==> src/rtl/serial_adder.sv <==
// Bit-serial adder: operands are captured on start and added one bit pair per
// clock, LSB first. The result and carry are published together when the last bit is processed.
module serial_adder #(
  parameter int WIDTH = 8
) (
  input  logic             clk,
  input  logic             rst,
  input  logic             start,
  input  logic [WIDTH-1:0] a,
  input  logic [WIDTH-1:0] b,
  output logic             busy,
  output logic             done,
  output logic [WIDTH-1:0] sum,
  output logic             cout
);

  localparam int CW = $clog2(WIDTH);

  typedef enum logic [1:0] {
    IDLE = 2'd0,
    RUN  = 2'd1,
    DONE = 2'd2
  } state_t;

  state_t           state;
  state_t           state_next;
  logic [WIDTH-1:0] a_sh;
  logic [WIDTH-1:0] b_sh;
  logic [WIDTH-1:0] partial;
  logic [WIDTH-1:0] partial_next;
  logic [CW-1:0]    count;
  logic             carry;
  logic             accept;
  logic             last_bit;
  logic             bit_sum;
  logic             bit_carry;

  // A new operation may start from IDLE or straight out of DONE, never mid-RUN.
  assign accept       = start && (state != RUN);
  assign last_bit     = (count == CW'(WIDTH - 1));
  assign bit_sum      = a_sh[0] ^ b_sh[0] ^ carry;
  assign bit_carry    = (a_sh[0] & b_sh[0]) | (a_sh[0] & carry) | (b_sh[0] & carry);
  assign partial_next = {bit_sum, partial[WIDTH-1:1]};

  always_ff @(posedge clk or posedge rst) begin
    if (rst) begin
      state <= IDLE;
    end else begin
      state <= state_next;
    end
  end

  always_comb begin
    state_next = state;
    unique case (state)
      IDLE:    if (start) state_next = RUN;
      RUN:     if (last_bit) state_next = DONE;
      DONE:    state_next = start ? RUN : IDLE;
      default: state_next = IDLE;
    endcase
  end

  always_comb begin
    busy = 1'b0;
    done = 1'b0;
    unique case (state)
      RUN:     busy = 1'b1;
      DONE:    done = 1'b1;
      default: ;
    endcase
  end

  // sum/cout are only written on the final bit, so they hold the previous result during a new RUN.
  always_ff @(posedge clk or posedge rst) begin
    if (rst) begin
      a_sh    <= '0;
      b_sh    <= '0;
      partial <= '0;
      count   <= '0;
      carry   <= 1'b0;
      sum     <= '0;
      cout    <= 1'b0;
    end else if (accept) begin
      a_sh    <= a;
      b_sh    <= b;
      partial <= '0;
      count   <= '0;
      carry   <= 1'b0;
    end else if (state == RUN) begin
      a_sh    <= a_sh >> 1;
      b_sh    <= b_sh >> 1;
      partial <= partial_next;
      carry   <= bit_carry;
      count   <= count + CW'(1);
      if (last_bit) begin
        sum  <= partial_next;
        cout <= bit_carry;
      end
    end
  end

endmodule

==> config.mk <==
export PLATFORM = ihp-sg13g2
export DESIGN_NAME = serial_adder
export DESIGN_NICKNAME = d
export VERILOG_FILES = /design/src/rtl/serial_adder.sv
export SDC_FILE = /design/constraint.sdc
export NUM_CORES = 1
export LEC_CHECK = 0
export ABC_CLOCK_PERIOD_IN_PS = 1300
export BUFFER_PORTS_ARGS = -buffer_cell sg13g2_buf_2
export CELL_PAD_IN_SITES_DETAIL_PLACEMENT = 0
export CELL_PAD_IN_SITES_GLOBAL_PLACEMENT = 1
export CORE_MARGIN = 22
export CORE_UTILIZATION = 45
export DETAILED_ROUTE_END_ITERATION = 6
export GPL_TIMING_DRIVEN = 1
export PLACE_DENSITY_LB_ADDON = 0.1
export RECOVER_POWER = 100
export SYNTH_ARGS = -nofsm -noshare
export SYNTH_HDL_FRONTEND = slang
export SYNTH_SLANG_ARGS = --single-unit
==> constraint.sdc <==
create_clock -name clk -period 1.3 [get_ports clk]
set_input_delay 0.065 -clock clk [delete_from_list [all_inputs] [get_ports clk]]
set_output_delay 0.065 -clock clk [all_outputs]
set_load 0.01 [all_outputs]
==> flow_metrics.py <==
metrics = {
    "drt": {
        "final_ant_viol_nets": 0,
        "remaining_drc_errors": 0,
        "detail_route.first_pass.iterations": 4,
        "drt-total-wl_um": 4980,
        "routed-via-count": 1216,
        "avgViaCountPerCell": 5.68,
        "first_iter_violations": 34,
        "routed_wire_length_per_instance_um": 23.3,
    },
    "min_path": {
        "timing.hold.worst_endpoint": "a_sh[7]$_DFFE_PP0P_",
        "min-delay-path-class": "primary input to register",
        "worst_hold_path.num_cells": 3,
        "timing.hold.worst.start": "a[7]",
    },
    "timing": {
        "max_slew.worst_pin.slew_ns": 0.238,
        "fin_crit_ns": 1.15,
        "layout_worst_path_cycle_share_pct": 88.5,
        "grt_setup_unrepaired": "no",
        "relSlewSlack_pct": 90.5,
        "final-setup-viol-count": 0,
        "timing.fmax_ghz": 0.869,
        "timing.final.max_slew_violations": 0,
        "setup_slack_ns": 0.149,
        "final.setup_skew_ns": 0.00693,
        "timing_hold_violations_final": 0,
        "finalSetupTns_ns": 0,
        "drv_fanout": 0,
    },
    "grt": {
        "grt_pass1_wl_um": 7960,
        "grt_usage_pct": 4.57,
        "grt-ovfl-total": 0,
        "initial_antenna_violation_count": 0,
        "grt_start_max_net_pins": 9,
        "grt_pass1_vias": 1262,
    },
    "clocking": {
        "cts_resized": 0,
        "ctsHoldBuffers": 0,
        "postCtsSetupRepairBufs": 0,
        "cts_buffer_depth": 2,
        "ctsHtreeMaxLevel": 3,
        "cts_root_buffer": "sg13g2_buf_4",
        "clock_latency_ns": 0.22,
        "clock_sinks": 38,
        "cts_tree": "done",
        "clkSlewWorstSetupHoldPaths_ns": 0.04,
        "cts-buffers-inserted": 9,
    },
    "synthesis": {
        "synthesized_netlist_net_count": 186,
        "number_of_unique_standard_cell_types_used_by_synthesis": 23,
        "synth.yosys.seq_area_share_pct": 58.8,
        "syn_avg_cell_area_um2": 19.0,
        "mappedNetlistArea_um2": 3170,
        "ys_warn_count": 1,
        "synth_top_flop_cell": "sg13g2_dfrbpq_1",
        "yosys_reg_bits": 38,
        "synth_cells": 167,
    },
    "power_and_ir_drop": {
        "static-leakage-power_nw": 229,
        "irDropWorstVdd_v": 0.00954,
        "combinationalPowerShare_pct": 20.8,
        "power.switching_fraction_pct": 23.1,
        "switchingPower_uw": 849,
        "intPower_mw": 2.82,
        "pwr-share-clk_pct": 13.9,
        "sequentialPowerShare_pct": 65.4,
        "power_density_nw_per_um2": 1050,
        "design_power_total_mw": 3.67,
    },
    "placed_design": {
        "gp_routability_congestion": 0.490,
        "dpl.hpwl_um": 3920,
        "port_buffers": 29,
        "dp_slack_ns": 0.266,
    },
    "setup_path": {
        "worstSetupPathType": "register to register",
        "critical_path.max_fanout": 6,
        "critical_path_required_ns": 1.40,
        "worst-r2r-cell-count": 4,
        "crit-reg2reg-launch": "count[0]$_DFFE_PP0P_",
        "critical_path.startpoint_type": "register",
        "worstSetupEndpointType": "register",
        "worstPathArrival_ns": 1.25,
        "register_to_register_setup_slack_ns": 0.15,
        "terminus_of_the_critical_flop_to_flop_path": "sum[2]$_DFFE_PP0P_",
    },
    "status": {
        "outcome": "finished clean",
    },
    "flow_run": {
        "max_cap_viol_count": 0,
    },
    "floorplanning": {
        "start_util_pct": 45.6,
        "core_area_um2": 6950,
        "die_height_um": 128,
        "n_tap_cell": 0,
        "placement_rows": 22,
        "floorplan.die.width_um": 128,
        "top_level_ports": 30,
        "dieArea_um2": 16400,
    },
    "final_layout": {
        "layout_common_cells": "sg13g2_dfrbpq_1 (38), sg13g2_nand2_1 (31), sg13g2_o21ai_1 (28), sg13g2_buf_1 (28), sg13g2_buf_2 (19)",
        "finalNetCount": 233,
        "antenna-diode-count": 0,
        "syn2layout_area_growth_pct": 10.1,
        "layout.cells.most_common": "sg13g2_dfrbpq_1",
        "drive_gt1_share_pct": 14.5,
    },
}
## layer usage
metal	wire length, µm	share of wire [%]	up-vias	global-route usage [%]
Metal1	-	-	685	-
Metal2	2650	53	522	11.4
Metal5	0	0	-	0
Metal3	2280	46	9	7.37
Metal4	52	1.0	0	0
## how the worst max path moves through the flow
stage | startpoint | endpoint | slack, ns | cells past startpoint
2_1_floorplan | rst | a_sh[0]$_DFFE_PP0P_ | 0.37 | 1
3_3_place_gp | count[0]$_DFFE_PP0P_ | sum[1]$_DFFE_PP0P_ | 0.26 | 4
3_5_place_dp | count[0]$_DFFE_PP0P_ | sum[2]$_DFFE_PP0P_ | 0.27 | 4
4_1_cts | state[0]$_DFFE_PP0P_ | busy | 0.15 | 5
5_1_grt | count[0]$_DFFE_PP0P_ | sum[2]$_DFFE_PP0P_ | 0.03 | 4
6_report | count[0]$_DFFE_PP0P_ | sum[2]$_DFFE_PP0P_ | 0.15 | 4
## critical path, stage by stage, from the launching register on
cell,delay (ns)
sg13g2_dfrbpq_1,0.24
sg13g2_nand3_1,0.20
sg13g2_or2_1,0.24
sg13g2_inv_1,0.17
sg13g2_mux2_1,0.19
## per-stage QoR
stage,util (%),cell area (µm²),hold slack [ns],std cells
final,50.2,3490,0.0236,214
after global routing,50.2,3490,0.00582,214
after CTS,50.8,3530,0.0154,214
after detailed placement,48.8,3390,0.255,203
after global placement,48.8,3390,0.250,203
after floorplan,-,3170,0.172,167
## power by group through the flow
| stage | Clock (mW) | Combinational, mW | Sequential (mW) |
|---|---|---|---|
| after floorplan | 0 | 0.708 | 2.39 |
| after global placement | 0 | 0.794 | 2.42 |
| after global routing | 0.568 | 0.874 | 2.44 |
| after CTS | 0.527 | 0.815 | 2.41 |
| final | 0.509 | 0.763 | 2.40 |
| after detailed placement | 0 | 0.814 | 2.43 |
## synth_stat cells, types with 2 or more instances
master / count / area [µm²]
sg13g2_mux2_1: 8 / 145
sg13g2_nand3_1: 4 / 36.3
sg13g2_nand2_1: 31 / 225
sg13g2_buf_8: 5 / 118
sg13g2_a21oi_1: 18 / 163
sg13g2_o21ai_1: 28 / 254
sg13g2_and2_1: 14 / 127
sg13g2_a21o_1: 3 / 38.1
sg13g2_buf_2: 4 / 36.3
sg13g2_dfrbpq_1: 38 / 1860
sg13g2_buf_4: 2 / 29.0
## area by class of cell
class / instances / area, µm²
multi-input combinational: 114 / 1080
clock inverter: 2 / 10.9
sequential: 38 / 1860
timing repair buffer: 47 / 376
inverter: 4 / 29.0
fill: 415 / 3460
clock buffer: 9 / 131
## sequential cells by signal, indices dropped and copies added, names as in the netlist
name	flops
sum	8
cout	1
state	2
a_sh	8
count	3
partial	7
carry	1
b_sh	8
## cell families (layout without fill, tap and decap cells)
group           Yosys count  after routing  share of synthesized area, %
compound gates           49             49                          14.4
xor+xnor                  2              2                         0.916
buf+inv                  15             62                          7.10
flops                    38             38                          58.8
mux                       9              9                          5.21
simple gates             54             54                          13.6
Note: power is estimated with default switching activity, not from simulation.
